**src/rtl/fetch_sequencer_pkg.sv**
```systemverilog
// Shared constants for the fetch sequencer: opcodes, FSM encoding and the reset PC.
package fetch_sequencer_pkg;

    localparam logic [6:0] OPC_JAL    = 7'b1101111;
    localparam logic [6:0] OPC_JALR   = 7'b1100111;
    localparam logic [6:0] OPC_BRANCH = 7'b1100011;

    localparam logic [2:0] ST_IDLE      = 3'd0;
    localparam logic [2:0] ST_WAIT_MEM  = 3'd1;
    localparam logic [2:0] ST_WAIT_Q    = 3'd2;
    localparam logic [2:0] ST_WAIT_JALR = 3'd3;
    localparam logic [2:0] ST_DRAIN     = 3'd4;

    localparam logic [31:0] RESET_PC_DEFAULT = 32'h0000_0000;

    typedef struct packed {
        logic [31:0] pred_pc;
        logic        taken;
        logic        is_jalr;
    } pred_t;

endpackage

```
**src/rtl/fetch_target_calc.sv**
```systemverilog
// Combinational next-PC prediction from the fetched instruction's opcode and immediate.
module fetch_target_calc
    import fetch_sequencer_pkg::*;
(
    input  logic [31:0] pc_i,
    input  logic [31:0] inst_i,
    input  logic        bht_bit_i,
    output pred_t       pred_o
);

    logic [31:0] j_imm;
    logic [31:0] b_imm;

    assign j_imm = {{12{inst_i[31]}}, inst_i[19:12], inst_i[20], inst_i[30:21], 1'b0};
    assign b_imm = {{20{inst_i[31]}}, inst_i[7], inst_i[30:25], inst_i[11:8], 1'b0};

    always_comb begin
        pred_o.pred_pc = pc_i + 32'd4;
        pred_o.taken   = 1'b0;
        pred_o.is_jalr = 1'b0;
        case (inst_i[6:0])
            OPC_JAL:    pred_o.pred_pc = pc_i + j_imm;
            OPC_BRANCH: begin
                if (bht_bit_i) begin
                    pred_o.pred_pc = pc_i + b_imm;
                    pred_o.taken   = 1'b1;
                end
            end
            // JALR keeps pc+4 as a provisional value; the ROB supplies the real target.
            OPC_JALR:   pred_o.is_jalr = 1'b1;
            default:    ;
        endcase
    end

endmodule

```
**src/rtl/fetch_sequencer.sv**
```systemverilog
// Front-end fetch PC owner: icache request sequencing, next-PC prediction, flush/drain.
// Optional FETCH_BHT_EN adds a 2-bit saturating-counter branch history table.
module fetch_sequencer
    import fetch_sequencer_pkg::*;
#(
    parameter logic [31:0] RESET_PC  = RESET_PC_DEFAULT,
    parameter int          BHT_IDX_W = 6
) (
    input  logic        clk_in,
    input  logic        rst_in,
    input  logic        rdy_in,
    output logic        ic_req_valid,
    output logic [31:0] ic_req_addr,
    input  logic        ic_resp_valid,
    input  logic [31:0] ic_resp_inst,
    input  logic        iq_full,
    output logic        out_valid,
    output logic [31:0] out_inst,
    output logic [31:0] out_pc,
    output logic [31:0] out_pred_pc,
    output logic        out_pred_taken,
    input  logic        flush_in,
    input  logic [31:0] flush_pc,
    input  logic        jalr_done_in,
`ifdef FETCH_BHT_EN
    input  logic        bht_upd_valid,
    input  logic [31:0] bht_upd_pc,
    input  logic        bht_upd_taken,
`endif
    input  logic [31:0] jalr_target_in
);

    logic [2:0]  state_q, state_d;
    logic [31:0] pc_q, pc_d;
    logic [31:0] inst_q, inst_d;
    logic        req_valid_q, req_valid_d;
    logic [31:0] req_addr_q, req_addr_d;
    logic        out_valid_q, out_valid_d;
    logic [31:0] out_inst_q, out_inst_d;
    logic [31:0] out_pc_q, out_pc_d;
    logic [31:0] out_pred_pc_q, out_pred_pc_d;
    logic        out_taken_q, out_taken_d;
    logic        deliver;
    logic [31:0] cur_inst;
    logic        bht_bit;
    pred_t       pred;

`ifdef FETCH_BHT_EN
    localparam int BHT_N = 1 << BHT_IDX_W;
    logic [1:0]           bht_q [BHT_N];
    logic [BHT_IDX_W-1:0] upd_idx;

    assign upd_idx = bht_upd_pc[BHT_IDX_W+1:2];
    // Lookup reads the registered table, so a same-cycle update is not yet visible.
    assign bht_bit = bht_q[pc_q[BHT_IDX_W+1:2]][1];

    always_ff @(posedge clk_in) begin
        if (rst_in) begin
            for (int i = 0; i < BHT_N; i++) bht_q[i] <= 2'b01;
        end else if (rdy_in && bht_upd_valid) begin
            if (bht_upd_taken && bht_q[upd_idx] != 2'b11)
                bht_q[upd_idx] <= bht_q[upd_idx] + 2'd1;
            else if (!bht_upd_taken && bht_q[upd_idx] != 2'b00)
                bht_q[upd_idx] <= bht_q[upd_idx] - 2'd1;
        end
    end
`else
    // Without a table every branch predicts taken.
    assign bht_bit = (BHT_IDX_W >= 0);
`endif

    assign cur_inst = (state_q == ST_WAIT_Q) ? inst_q : ic_resp_inst;

    fetch_target_calc u_calc (
        .pc_i      (pc_q),
        .inst_i    (cur_inst),
        .bht_bit_i (bht_bit),
        .pred_o    (pred)
    );

    always_comb begin
        state_d       = state_q;
        pc_d          = pc_q;
        inst_d        = inst_q;
        req_valid_d   = req_valid_q;
        req_addr_d    = req_addr_q;
        out_valid_d   = 1'b0;
        out_inst_d    = out_inst_q;
        out_pc_d      = out_pc_q;
        out_pred_pc_d = out_pred_pc_q;
        out_taken_d   = out_taken_q;
        deliver       = 1'b0;
        if (flush_in) begin
            pc_d        = flush_pc;
            req_valid_d = 1'b0;
            // An outstanding fetch must still be swallowed before refetching.
            if ((state_q == ST_WAIT_MEM || state_q == ST_DRAIN) && !ic_resp_valid)
                state_d = ST_DRAIN;
            else
                state_d = ST_IDLE;
        end else begin
            case (state_q)
                ST_IDLE: begin
                    if (!iq_full) begin
                        req_valid_d = 1'b1;
                        req_addr_d  = pc_q;
                        state_d     = ST_WAIT_MEM;
                    end
                end
                ST_WAIT_MEM: begin
                    if (ic_resp_valid) begin
                        req_valid_d = 1'b0;
                        inst_d      = ic_resp_inst;
                        if (iq_full) state_d = ST_WAIT_Q;
                        else         deliver = 1'b1;
                    end
                end
                ST_WAIT_Q:    if (!iq_full) deliver = 1'b1;
                ST_WAIT_JALR: begin
                    if (jalr_done_in) begin
                        pc_d    = jalr_target_in & ~32'h1;
                        state_d = ST_IDLE;
                    end
                end
                ST_DRAIN:     if (ic_resp_valid) state_d = ST_IDLE;
                default:      state_d = ST_IDLE;
            endcase
            if (deliver) begin
                out_valid_d   = 1'b1;
                out_inst_d    = cur_inst;
                out_pc_d      = pc_q;
                out_pred_pc_d = pred.pred_pc;
                out_taken_d   = pred.taken;
                pc_d          = pred.pred_pc;
                state_d       = pred.is_jalr ? ST_WAIT_JALR : ST_IDLE;
            end
        end
    end

    always_ff @(posedge clk_in) begin
        if (rst_in) begin
            state_q       <= ST_IDLE;
            pc_q          <= RESET_PC;
            inst_q        <= '0;
            req_valid_q   <= 1'b0;
            req_addr_q    <= '0;
            out_valid_q   <= 1'b0;
            out_inst_q    <= '0;
            out_pc_q      <= '0;
            out_pred_pc_q <= '0;
            out_taken_q   <= 1'b0;
        end else if (rdy_in) begin
            state_q       <= state_d;
            pc_q          <= pc_d;
            inst_q        <= inst_d;
            req_valid_q   <= req_valid_d;
            req_addr_q    <= req_addr_d;
            out_valid_q   <= out_valid_d;
            out_inst_q    <= out_inst_d;
            out_pc_q      <= out_pc_d;
            out_pred_pc_q <= out_pred_pc_d;
            out_taken_q   <= out_taken_d;
        end
    end

    // A pulse pending across a stall is held and shown once rdy_in returns.
    assign out_valid      = out_valid_q & rdy_in;
    assign ic_req_valid   = req_valid_q;
    assign ic_req_addr    = req_addr_q;
    assign out_inst       = out_inst_q;
    assign out_pc         = out_pc_q;
    assign out_pred_pc    = out_pred_pc_q;
    assign out_pred_taken = out_taken_q;

endmodule

```
**config.mk**
```make
export PLATFORM = ihp-sg13g2
export DESIGN_NAME = fetch_sequencer
export DESIGN_NICKNAME = d
export VERILOG_FILES = /design/src/rtl/fetch_sequencer_pkg.sv /design/src/rtl/fetch_target_calc.sv /design/src/rtl/fetch_sequencer.sv
export SDC_FILE = /design/constraint.sdc
export NUM_CORES = 1
export LEC_CHECK = 0
export ABC_AREA = 1
export BUFFER_PORTS_ARGS = -buffer_cell sg13g2_buf_2
export CAP_MARGIN = 20
export CORE_AREA = 18 18 267 270
export DETAILED_ROUTE_END_ITERATION = 12
export DIE_AREA = 0 0 285 288
export SKIP_CTS_REPAIR_TIMING = 1
export SYNTH_ARGS = -nofsm -noshare
export SYNTH_HDL_FRONTEND = slang
export SYNTH_SLANG_ARGS = --single-unit
```
**constraint.sdc**
```tcl
create_clock -name clk_in -period 7.1 [get_ports clk_in]
set_clock_uncertainty 0.1 [all_clocks]
set_input_delay 1.065 -clock clk_in [delete_from_list [all_inputs] [get_ports clk_in]]
set_output_delay 1.065 -clock clk_in [all_outputs]
set_load 0.01 [all_outputs]
```
==> impl_metrics.toml, run 1 <==
[finish]
nets = 2107
stdcell_count = 2007
layout_commonest_cell = "o21ai_1"
layout_common_cells = "251 x o21ai_1, 249 x a21oi_1, 232 x buf_2, 197 x dfrbpq_1, 197 x tiehi"
syn_to_final_growth_pct = 24.47
n_antenna_cell = 0
drive_gt1_share_pct = 18.68

[setup_path]
critPathArrivalTime_ns = 4.61
r2r-start = "state_q[2]$_SDFFE_PP0P_"
setup.worst_path.start = "ic_resp_inst[3]"
max_stage_delay_ns = 0.28
end_kind = "flip-flop"
cp_common_cell = "nand3_1"
cp_max_fo = 7
reg2reg_setup_slack_ns = 2.72
slowest_stage = "nand3_1"
startpoint_type = "input port"
required_ns = 7.26
crit_type = "input port to flip-flop"

[grt]
antenna_found_initial = 0
grt-ovfl-total = 0
grt_pass1_wl_mm = 80.31
grt_start_max_net_pins = 17
grtUsageTotal_pct = 8.507
grt_pass1_vias = 11550

[sta]
min_period_ns = 4.446
max_slew_margin_pct = 80.31
finalCritPeriodShare_pct = 62.61
worstMarginPinSlew_ns = 0.4937
finalSetupViolCount = 0
slew_violations = 0
layout_setup_ws_ns = 2.654
rsz0062_at_grt = "false"
fin_setup_tns_ns = 0
drv_fanout = 1
fmax_mhz = 224.9
hold_ws_ns = 0.1841
hold_violations = 0

[clock_tree]
cts_buffer_depth = 3
cts-buffers-inserted = 49
clkTransAtPathRegs_ns = 0.03
cts.sinks = 197
insertion_delay_ns = 0.39
root_buffer = "buf_8"
cts_tree = "built"
htreeDepth = 5

[drt]
detail_route.wirelength.metal2_mm = 28.42
dr_wl_metal3_mm = 24.07
ant_nets = 0
totalWireLength_mm = 53.85
via_count = 11230
dr.first_iter.drc_count = 594
wl_metal4_mm = 1.355
via_per_inst = 5.596
routedWlPerCell_um = 26.83
drtPass1Iterations = 5
drc = 0

[floorplan]
dieArea_um2 = 82080
start_util_pct = 33.48
die_x_um = 285
n_tap_cell = 0
die_y_um = 288
ios = 234
core_area_um2 = 62030
num_rows = 66

[synth]
ys_warn_count = 1
syn_area_per_cell_um2 = 13.90
synth_ff_type = "dfrbpq_1"
ys_seq_area_share_pct = 46.47
yosysUniqueCellTypes = 31
netlist_area_um2 = 20770
syn_inst = 1494
synth.ff_latch_count = 197

[place]
portBuffers = 232
hpwlAfterDp_mm = 43.88
place_ws_ns = 2.318
gp_congestion = 0.5455
placed_cells = 1953

[flow_run]
drv_cap = 0

[status]
failed_checks = "fanout limit"
status = "finished, violations left"

[power]
ir_drop_v = 0.001904
leakage_uw = 2.371
power.density_nw_per_um2 = 110.7
total_power_uw = 2861

[worst_hold_path]
hold_start = "ic_req_addr[11]$_SDFFE_PP0P_"
worst_hold_path_type = "flip-flop to flip-flop"
==> Yosys cell counts, types with 8 or more instances <==
library cell    n  share of area (%)
dfrbpq_1      197                 46
a21oi_1       249                 11
a221oi_1       22                1.5
and2_1         16               0.70
nand2b_1       19               0.83
xnor2_1        22                1.5
inv_1         179                4.7
buf_8           9                1.0
inv_2          39                1.4
nor2_2         29                1.5
a21o_1         25                1.5
nand3_1        50                2.2
nor2_1         92                3.2
buf_1          79                2.8
nor3_1          8               0.35
nand2_1       147                5.1
o21ai_1       251                 11
nand2_2        23                1.2
==> kinds of logic after synthesis <==
kind of cell | count (synthesis) | synth area share [%]
DFF | 197 | 46.47
and+or+nand+nor | 403 | 16.11
xor gates and xnor gates | 24 | 1.677
buffers and inverters | 315 | 10.41
other | 1 | 0.03495
AOI/OAI and AO/OA | 554 | 25.29
==> critical path: cells and delay by family <==
kind	cells	cell delay, ns
and+or+nand+nor	26	2.58
AOI/OAI and AO/OA	5	0.53
xor gates and xnor gates	1	0.16
buffers and inverters	2	0.27
==> state kept, by name (all words and copies together), names as in the netlist <==
register and cells:
ic_req_addr 32, ic_req_valid 1, inst_q 32, out_inst 32, out_pc 32, out_pred_pc 31
out_pred_taken 1, out_valid_q 1, pc_q 32, state_q 3
==> final cells by class <==
type | count | area, µm²
Clock buffer | 49 | 1504
Clock inverter | 5 | 27.22
Fill cell | 3954 | 36180
Inverter | 218 | 1257
Multi-Input combinational cell | 981 | 8947
Sequential cell | 197 | 9651
Tie cell | 197 | 1430
Timing Repair Buffer | 360 | 3034
==> final timing paths <==
| check | to | cells after the start |
|---|---|---|
| max | pc_q[25]$_SDFFE_PP0P_ | 34 |
| min | ic_req_addr[11]$_SDFFE_PP0P_ | 2 |
| max reg2reg | pc_q[25]$_SDFFE_PP0P_ | 36 |
| min reg2reg | ic_req_addr[11]$_SDFFE_PP0P_ | 2 |
==> per-layer routing <==
| layer | part of all wire, % | track usage, % | vias to the layer above |
|---|---|---|---|
| Metal1 | - | - | 5915 |
| Metal2 | 53 | 20.79 | 5103 |
| Metal3 | 45 | 13.86 | 211 |
| Metal4 | 2.5 | 0 | 2 |
| Metal5 | 0.030 | 0 | - |
==> report_power, final <==
group,internal [µW],switching (µW)
clock,672,363
combinational,90.6,166
sequential,1550,18.9
total,2310,547
==> stage by stage <==
stage / instance area, µm² / utilization (%)
finish: 25850 / 41.67
global placement: 24320 / 39.20
global route: 25850 / 41.67
detailed placement: 24320 / 39.20
CTS: 25850 / 41.67
floorplan: 22190 / -
Power figures use the tool's default switching activity.
==> inputs of run 2 (changes only) <==
--- a/config.mk
+++ b/config.mk
@@ -5,12 +5,12 @@
 export SDC_FILE = /design/constraint.sdc
 export NUM_CORES = 1
 export LEC_CHECK = 0
-export ABC_AREA = 1
+export ABC_AREA = 0
 export BUFFER_PORTS_ARGS = -buffer_cell sg13g2_buf_2
 export CAP_MARGIN = 20
-export CORE_AREA = 18 18 267 270
+export CORE_AREA = 18 18 279 282
 export DETAILED_ROUTE_END_ITERATION = 12
-export DIE_AREA = 0 0 285 288
+export DIE_AREA = 0 0 297 300
 export SKIP_CTS_REPAIR_TIMING = 1
 export SYNTH_ARGS = -nofsm -noshare
 export SYNTH_HDL_FRONTEND = slang
==> constraint.sdc (replaced) <==
create_clock -name clk_in -period 3.7 [get_ports clk_in]
set_clock_uncertainty 0.1 [all_clocks]
set_input_delay 0.555 -clock clk_in [delete_from_list [all_inputs] [get_ports clk_in]]
set_output_delay 0.555 -clock clk_in [all_outputs]
set_load 0.01 [all_outputs]
==> run 2 against run 1 <==
  * The flow still finishes with violations (fanout limit)
  * Worst hold slack improved by 0.0032 ns
  * Worst setup slack got worse by 2.3 ns
  * Wire length increased by 21%
  * Area after synthesis increased by 10%
  * Sequential share of layout area decreased by 2.9 points
==> impl_metrics.toml, run 2 <==
[place]
placed_cells = 2108
hpwlAfterDp_mm = 53.63
gp_congestion = 0.5539
portBuffers = 232

[grt]
grt_pass1_wl_mm = 96.43
grt-ovfl-total = 0
metal2_usage_pct = 21.11
gr-usage-metal3_pct = 16.61
grtUsageTotal_pct = 9.454
grt_pass1_vias = 13110
metal4_usage_pct = 0.5972
grt_start_max_net_pins = 17
grt.busiest_layer = "Metal2"
antenna_found_initial = 0

[synth]
synth_compound_area_share_pct = 16.61
synth_top_area_share_pct = 42.21
synth_most_common_cell = "nand2_1"
ys_seq_area_share_pct = 42.21
yosys-top-cells-area = "dfrbpq_1 42%, nand2_1 10%, a21oi_1 9.2%"
synth.ff_latch_count = 197
synth_ff_type = "dfrbpq_1"
synth_top_area_cell = "dfrbpq_1"
yosysUniqueCellTypes = 34
synth_comb_area_leader = "simple AND/OR/NAND/NOR gates"
synthMuxAreaShare_pct = 2.309
ys_warn_count = 1
syn_area_per_cell_um2 = 13.79
synth.top_cells.by_count = "330 x nand2_1, 231 x a21oi_1, 197 x dfrbpq_1, 141 x buf_1, 133 x nor2_1"
synth-simple-area-share_pct = 29.14
netlist_area_um2 = 22870
synth_xor_area_share_pct = 3.111
syn_inst = 1658

[floorplan]
start_util_pct = 33.63
die_y_um = 300
dieArea_um2 = 89100
core_area_um2 = 67980
die_x_um = 297
num_rows = 69
ios = 234
n_tap_cell = 0

[sta]
finalCritPeriodShare_pct = 89.65
hold_ws_ns = 0.1873
fmax_mhz = 301.5
drv_fanout = 1
rsz0062_at_grt = "false"
fin_setup_tns_ns = 0
max_slew_margin_pct = 81.31
slew_violations = 0
worstMarginPinSlew_ns = 0.4686
min_period_ns = 3.317
finalSetupViolCount = 0
hold_violations = 0

[setup_path]
ff2ff_path_depth = 17
cp_max_fo = 8
startpoint_type = "flip-flop"
reg2reg_setup_slack_ns = 0.38
r2r-start = "state_q[0]$_SDFFE_PP0P_"
critPathArrivalTime_ns = 3.48
crit_type = "flip-flop to flip-flop"
r2r_end = "pc_q[22]$_SDFFE_PP0P_"
end_kind = "flip-flop"
required_ns = 3.87

[worst_hold_path]
worst_hold_path_type = "flip-flop to flip-flop"
hold_start = "out_pred_pc[18]$_SDFFE_PP0P_"
whs_endpoint = "out_pred_pc[18]$_SDFFE_PP0P_"
holdPathStages = 2

[clock_tree]
cts_buffer_depth = 3
insertion_delay_ns = 0.38
cts-buffers-inserted = 49
clkTransAtPathRegs_ns = 0.03
cts.sinks = 197
root_buffer = "buf_8"
htreeDepth = 5
cts_tree = "built"

[drt]
via_count = 13000
drtPass1Iterations = 5
totalWireLength_mm = 65.23
routedWlPerCell_um = 30.17
dr.first_iter.drc_count = 812
via_per_inst = 6.014
ant_nets = 0
drc = 0

[finish]
drive_gt1_share_pct = 13.88
layout_commonest_cell = "nand2_1"
layout_common_cells = "330 x nand2_1, 239 x buf_2, 231 x a21oi_1, 197 x dfrbpq_1, 197 x tiehi"
stdcell_count = 2162
nets = 2262
syn_to_final_growth_pct = 22.53
n_antenna_cell = 0

[power]
power.density_nw_per_um2 = 191.4
ir_drop_v = 0.01772
leakage_uw = 2.606

[status]
failed_checks = "fanout limit"
status = "finished, violations left"

[flow_run]
drv_cap = 0
-- run 2: cell count changes after synthesis, sizes merged, moves of 16 or more --
cell / before / now
a21oi: 250 / 231
a22oi: 6 / 22
and2: 16 / 44
buf: 96 / 162
inv: 218 / 43
mux2: 0 / 27
nand2: 170 / 330
nand4: 6 / 22
nor3: 9 / 72
nor4: 0 / 35
o21ai: 251 / 94
xnor2: 22 / 41
-- run 2: worst max-delay path, cell delays in order (launching register included) --
cell	delay [ns]
dfrbpq_1	0.18
nand2b_1	0.10
buf_1	0.18
nor4_1	0.44
and2_1	0.18
nor4_2	0.05
buf_1	0.13
nor3_1	0.23
nor4_2	0.10
o21ai_1	0.20
a21o_1	0.20
a21o_1	0.15
and2_1	0.21
buf_1	0.19
nor3_1	0.08
a221oi_1	0.20
mux2_1	0.22
and2_1	0.07
-- run 2: cell families (layout without fill, tap and decap cells) --
| family | Yosys count | after routing |
|---|---|---|
| compound gates | 391 | 391 |
| xor+xnor | 49 | 49 |
| mux | 28 | 28 |
| simple gates | 787 | 787 |
| buf+inv | 205 | 513 |
| flops | 197 | 197 |
| other cells | 1 | 197 |
-- run 2: area by class of cell --
| type | instances | area [µm²] |
|---|---|---|
| clock inverter | 5 | 27.22 |
| tie | 197 | 1430 |
| multi-input combinational | 1255 | 11700 |
| clock buffer | 49 | 1504 |
| sequential | 197 | 9651 |
| fill | 4327 | 39960 |
| timing repair buffer | 416 | 3469 |
| inverter | 43 | 234.1 |
-- run 2: how the worst max path moves through the flow --
stage                       startpoint                            to  cells past startpoint
6_report       state_q[0]$_SDFFE_PP0P_         pc_q[22]$_SDFFE_PP0P_                     17
5_1_grt        state_q[1]$_SDFFE_PP0P_  out_pred_pc[28]$_SDFFE_PP0P_                     17
4_1_cts        state_q[0]$_SDFFE_PP0P_         pc_q[22]$_SDFFE_PP0P_                     17
3_5_place_dp           ic_resp_inst[4]         pc_q[31]$_SDFFE_PP0P_                     19
3_3_place_gp           ic_resp_inst[4]         pc_q[31]$_SDFFE_PP0P_                     19
2_1_floorplan          ic_resp_inst[2]         pc_q[25]$_SDFFE_PP0P_                     18
-- run 2: per-layer routing --
metal | vias to the layer above | routed length, µm
Metal1 | 6628 | -
Metal2 | 5976 | 30410
Metal3 | 392 | 31930
Metal4 | 7 | 2847
Metal5 | - | 43
-- run 2: where the power goes --
| group | total, µW | internal, µW | switching [µW] |
|---|---|---|---|
| Combinational | 411 | 146 | 265 |
| Clock | 2000 | 1290 | 705 |
| Sequential | 2950 | 2920 | 30.6 |
| Total | 5360 | 4360 | 1000 |
-- run 2: per-stage QoR --
step	cell area, µm²	utilization, %	setup slack (ns)	power, µW
5_1_grt	28020	41.21	0.07860	5524
2_1_floorplan	24290	-	0.6665	3232
4_1_cts	28020	41.21	0.4324	5372
3_5_place_dp	26480	38.96	0.1261	3384
6_report	28020	41.21	0.3829	5363
3_3_place_gp	26480	38.96	0.2351	3376
==> inputs of run 3 (changes only) <==
--- a/config.mk
+++ b/config.mk
@@ -11,6 +11,7 @@
 export CORE_AREA = 18 18 279 282
 export DETAILED_ROUTE_END_ITERATION = 12
 export DIE_AREA = 0 0 297 300
+export GPL_TIMING_DRIVEN = 0
 export SKIP_CTS_REPAIR_TIMING = 1
 export SYNTH_ARGS = -nofsm -noshare
 export SYNTH_HDL_FRONTEND = slang
==> run 3 against run 2 <==
  * The run still ends with fanout limit unresolved
  * Combinational power rose by 22%
  * Via count rose by 11%
  * Sequential power barely moved
  * Critical endpoint unchanged
  * Worst setup slack got worse by 0.25 ns
  * Cell count rose by 6.2%
  * Final area rose by 4.2%
  * Worst hold slack improved by 0.0028 ns
  * Sequential share of layout area fell by 1.4 points
  * Die area did not move
  * Critical path depth rose by 7
  * Register-to-register slack got worse by 0.25 ns
==> impl_metrics.toml, run 3 (same netlist as run 2, synthesis figures left out) <==
[clock_tree]
root_buffer = "buf_8"
htreeDepth = 5
insertion_delay_ns = 0.39
cts_tree = "built"
cts.sinks = 197
clkTransAtPathRegs_ns = 0.03
cts-buffers-inserted = 49
cts_buffer_depth = 3

[drt]
ant_nets = 0
via_count = 14440
totalWireLength_mm = 80.40
via_per_inst = 6.289
routedWlPerCell_um = 35.02
dr.first_iter.drc_count = 1106
drtPass1Iterations = 5
drc = 0

[place]
gp_congestion = 0.5532
place_ws_ns = -0.2029
portBuffers = 229
postPlaceCellArea_um2 = 27260
hpwlAfterDp_mm = 66.43

[setup_path]
max_stage_delay_ns = 0.26
crit_type = "flip-flop to flip-flop"
reg2reg_setup_slack_ns = 0.13
ff2ff_path_depth = 24
worstPathCellList = "buf_4 -> buf_1 -> nand2b_1 -> buf_4 -> nor2_1 -> buf_4 -> buf_2 -> mux2_2 -> mux2_1 -> buf_2 -> a221oi_1 -> buf_2 -> nor4_2 -> o21ai_1 -> a21o_1 -> a21o_1 -> and2_1 -> buf_2 -> buf_4 -> buf_2 -> nor3_1 -> a221oi_1 -> mux2_1 -> and2_1"
startpoint_type = "flip-flop"
required_ns = 3.88
r2r-start = "state_q[0]$_SDFFE_PP0P_"
r2r_end = "pc_q[22]$_SDFFE_PP0P_"
slowest_stage = "mux2_2"
critPathArrivalTime_ns = 3.75
cp_max_fo = 8
cp_common_cell = "buf_2"
end_kind = "flip-flop"

[sta]
fmax_mhz = 280.2
drv_fanout = 1
max_slew_margin_pct = 83.78
hold_violations = 0
finalSetupViolCount = 0
worstMarginPinSlew_ns = 0.4067
min_period_ns = 3.569
slew_violations = 0
layout_setup_ws_ns = 0.1308
finalCritPeriodShare_pct = 96.47

[floorplan]
core_area_um2 = 67980
n_tap_cell = 0
die_x_um = 297
die_y_um = 300
ios = 234
dieArea_um2 = 89100
start_util_pct = 33.63
num_rows = 69

[power]
power.internal_uw = 4382
ir_drop_v = 0.003568
swShare_pct = 19.21
seqPwrFrac_pct = 54.0
leakage_uw = 2.544
pwr-share-clk_pct = 36.7
share_comb_of_total_power_pct = 9.3
p_switching_uw = 1043
power.density_nw_per_um2 = 186.0

[grt]
grt_pass1_vias = 13730
grtUsageTotal_pct = 11.46
grt_start_max_net_pins = 17
grt-ovfl-total = 0
grt_pass1_wl_mm = 111.1
antenna_found_initial = 0

[flow_run]
drv_cap = 0

[finish]
fin_area_um2 = 29180
drive_gt1_share_pct = 14.81
layout_commonest_cell = "nand2_1"
layout_common_cells = "328 x nand2_1, 282 x buf_1, 257 x buf_2, 229 x a21oi_1"
syn_to_final_growth_pct = 27.63
n_antenna_cell = 0
nets = 2396

[worst_hold_path]
worst_hold_path_type = "flip-flop to flip-flop"
hold_start = "out_pred_pc[24]$_SDFFE_PP0P_"
holdPathStages = 2
whs_endpoint = "out_pred_pc[24]$_SDFFE_PP0P_"

[status]
failed_checks = "fanout limit"
status = "finished, violations left"
## run 3: changes by cell type in the layout (fill, tap and decap cells not counted), moves of 2 or more
cell / change
nor4_1: -5
buf_1: +106
nor3_2: +2
a21oi_2: +2
buf_4: +10
nor4_2: +5
buf_2: +18
a21oi_1: -2
nand2_2: +2
nor3_1: -2
nand2_1: -2
## run 3: area by class of cell
class | instances | area, µm²
Clock buffer | 49 | 1504
Timing Repair Buffer | 388 | 3275
Fill cell | 4294 | 38800
Sequential cell | 197 | 9651
Buffer | 162 | 1272
Multi-Input combinational cell | 1255 | 11790
Inverter | 43 | 234.1
Clock inverter | 5 | 27.22
Tie cell | 197 | 1430
## run 3: through the flow
| stage | power (µW) | TNS [ns] | utilization (%) | hold slack (ns) | instances |
|---|---|---|---|---|---|
| 6_report | 5427 | 0 | 42.93 | 0.1901 | 2296 |
| 5_1_grt | 5567 | -0.05294 | 42.93 | 0.2014 | 2296 |
| 4_1_cts | 5408 | -1.012 | 42.35 | 0.1893 | 2260 |
| 3_5_place_dp | 3435 | -1.760 | 40.10 | 0.1809 | 2206 |
| 3_3_place_gp | 3401 | 0 | 38.78 | 0.1770 | 2083 |
| 2_1_floorplan | 3232 | 0 | - | 0.1768 | 1854 |
## run 3: critical path: cells and delay by family (launching register included)
kind	cells	cell delay, ns
multiplexers	3	0.65
AND/OR/NAND/NOR	6	0.47
flip-flops	1	0.17
AO/OA/AOI/OAI	5	0.97
buffers and inverters	10	1.11
## run 3: power groups by stage
stage | sequential, µW | clock (µW) | combinational [µW]
finish | 2930 | 1990 | 503
global route | 2930 | 2090 | 542
CTS | 2930 | 2000 | 476
detailed placement | 2960 | 0 | 475
global placement | 2960 | 0 | 442
floorplan | 2960 | 0 | 272
## run 3: routing by layer
metal   wire [µm]  vias to the layer above  GRT usage [%]
Metal1          -                     6902              -
Metal2      34570                     6719          25.12
Metal3      38540                      761          20.12
Metal4       6586                       57          1.088
Metal5        698                        -        0.09554
## run 3: worst max path at each step
stage / startpoint / to / slack [ns] / depth (start not counted)
after CTS: state_q[1]$_SDFFE_PP0P_ / pc_q[31]$_SDFFE_PP0P_ / -0.17 / 23
after global placement: ic_resp_inst[2] / out_pred_pc[25]$_SDFFE_PP0P_ / 0.05 / 19
after global routing: inst_q[1]$_SDFFE_PP0P_ / pc_q[31]$_SDFFE_PP0P_ / -0.03 / 19
after floorplan: ic_resp_inst[2] / pc_q[25]$_SDFFE_PP0P_ / 0.67 / 18
after detailed placement: ic_resp_inst[4] / pc_q[22]$_SDFFE_PP0P_ / -0.20 / 19
final: state_q[0]$_SDFFE_PP0P_ / pc_q[22]$_SDFFE_PP0P_ / 0.13 / 24
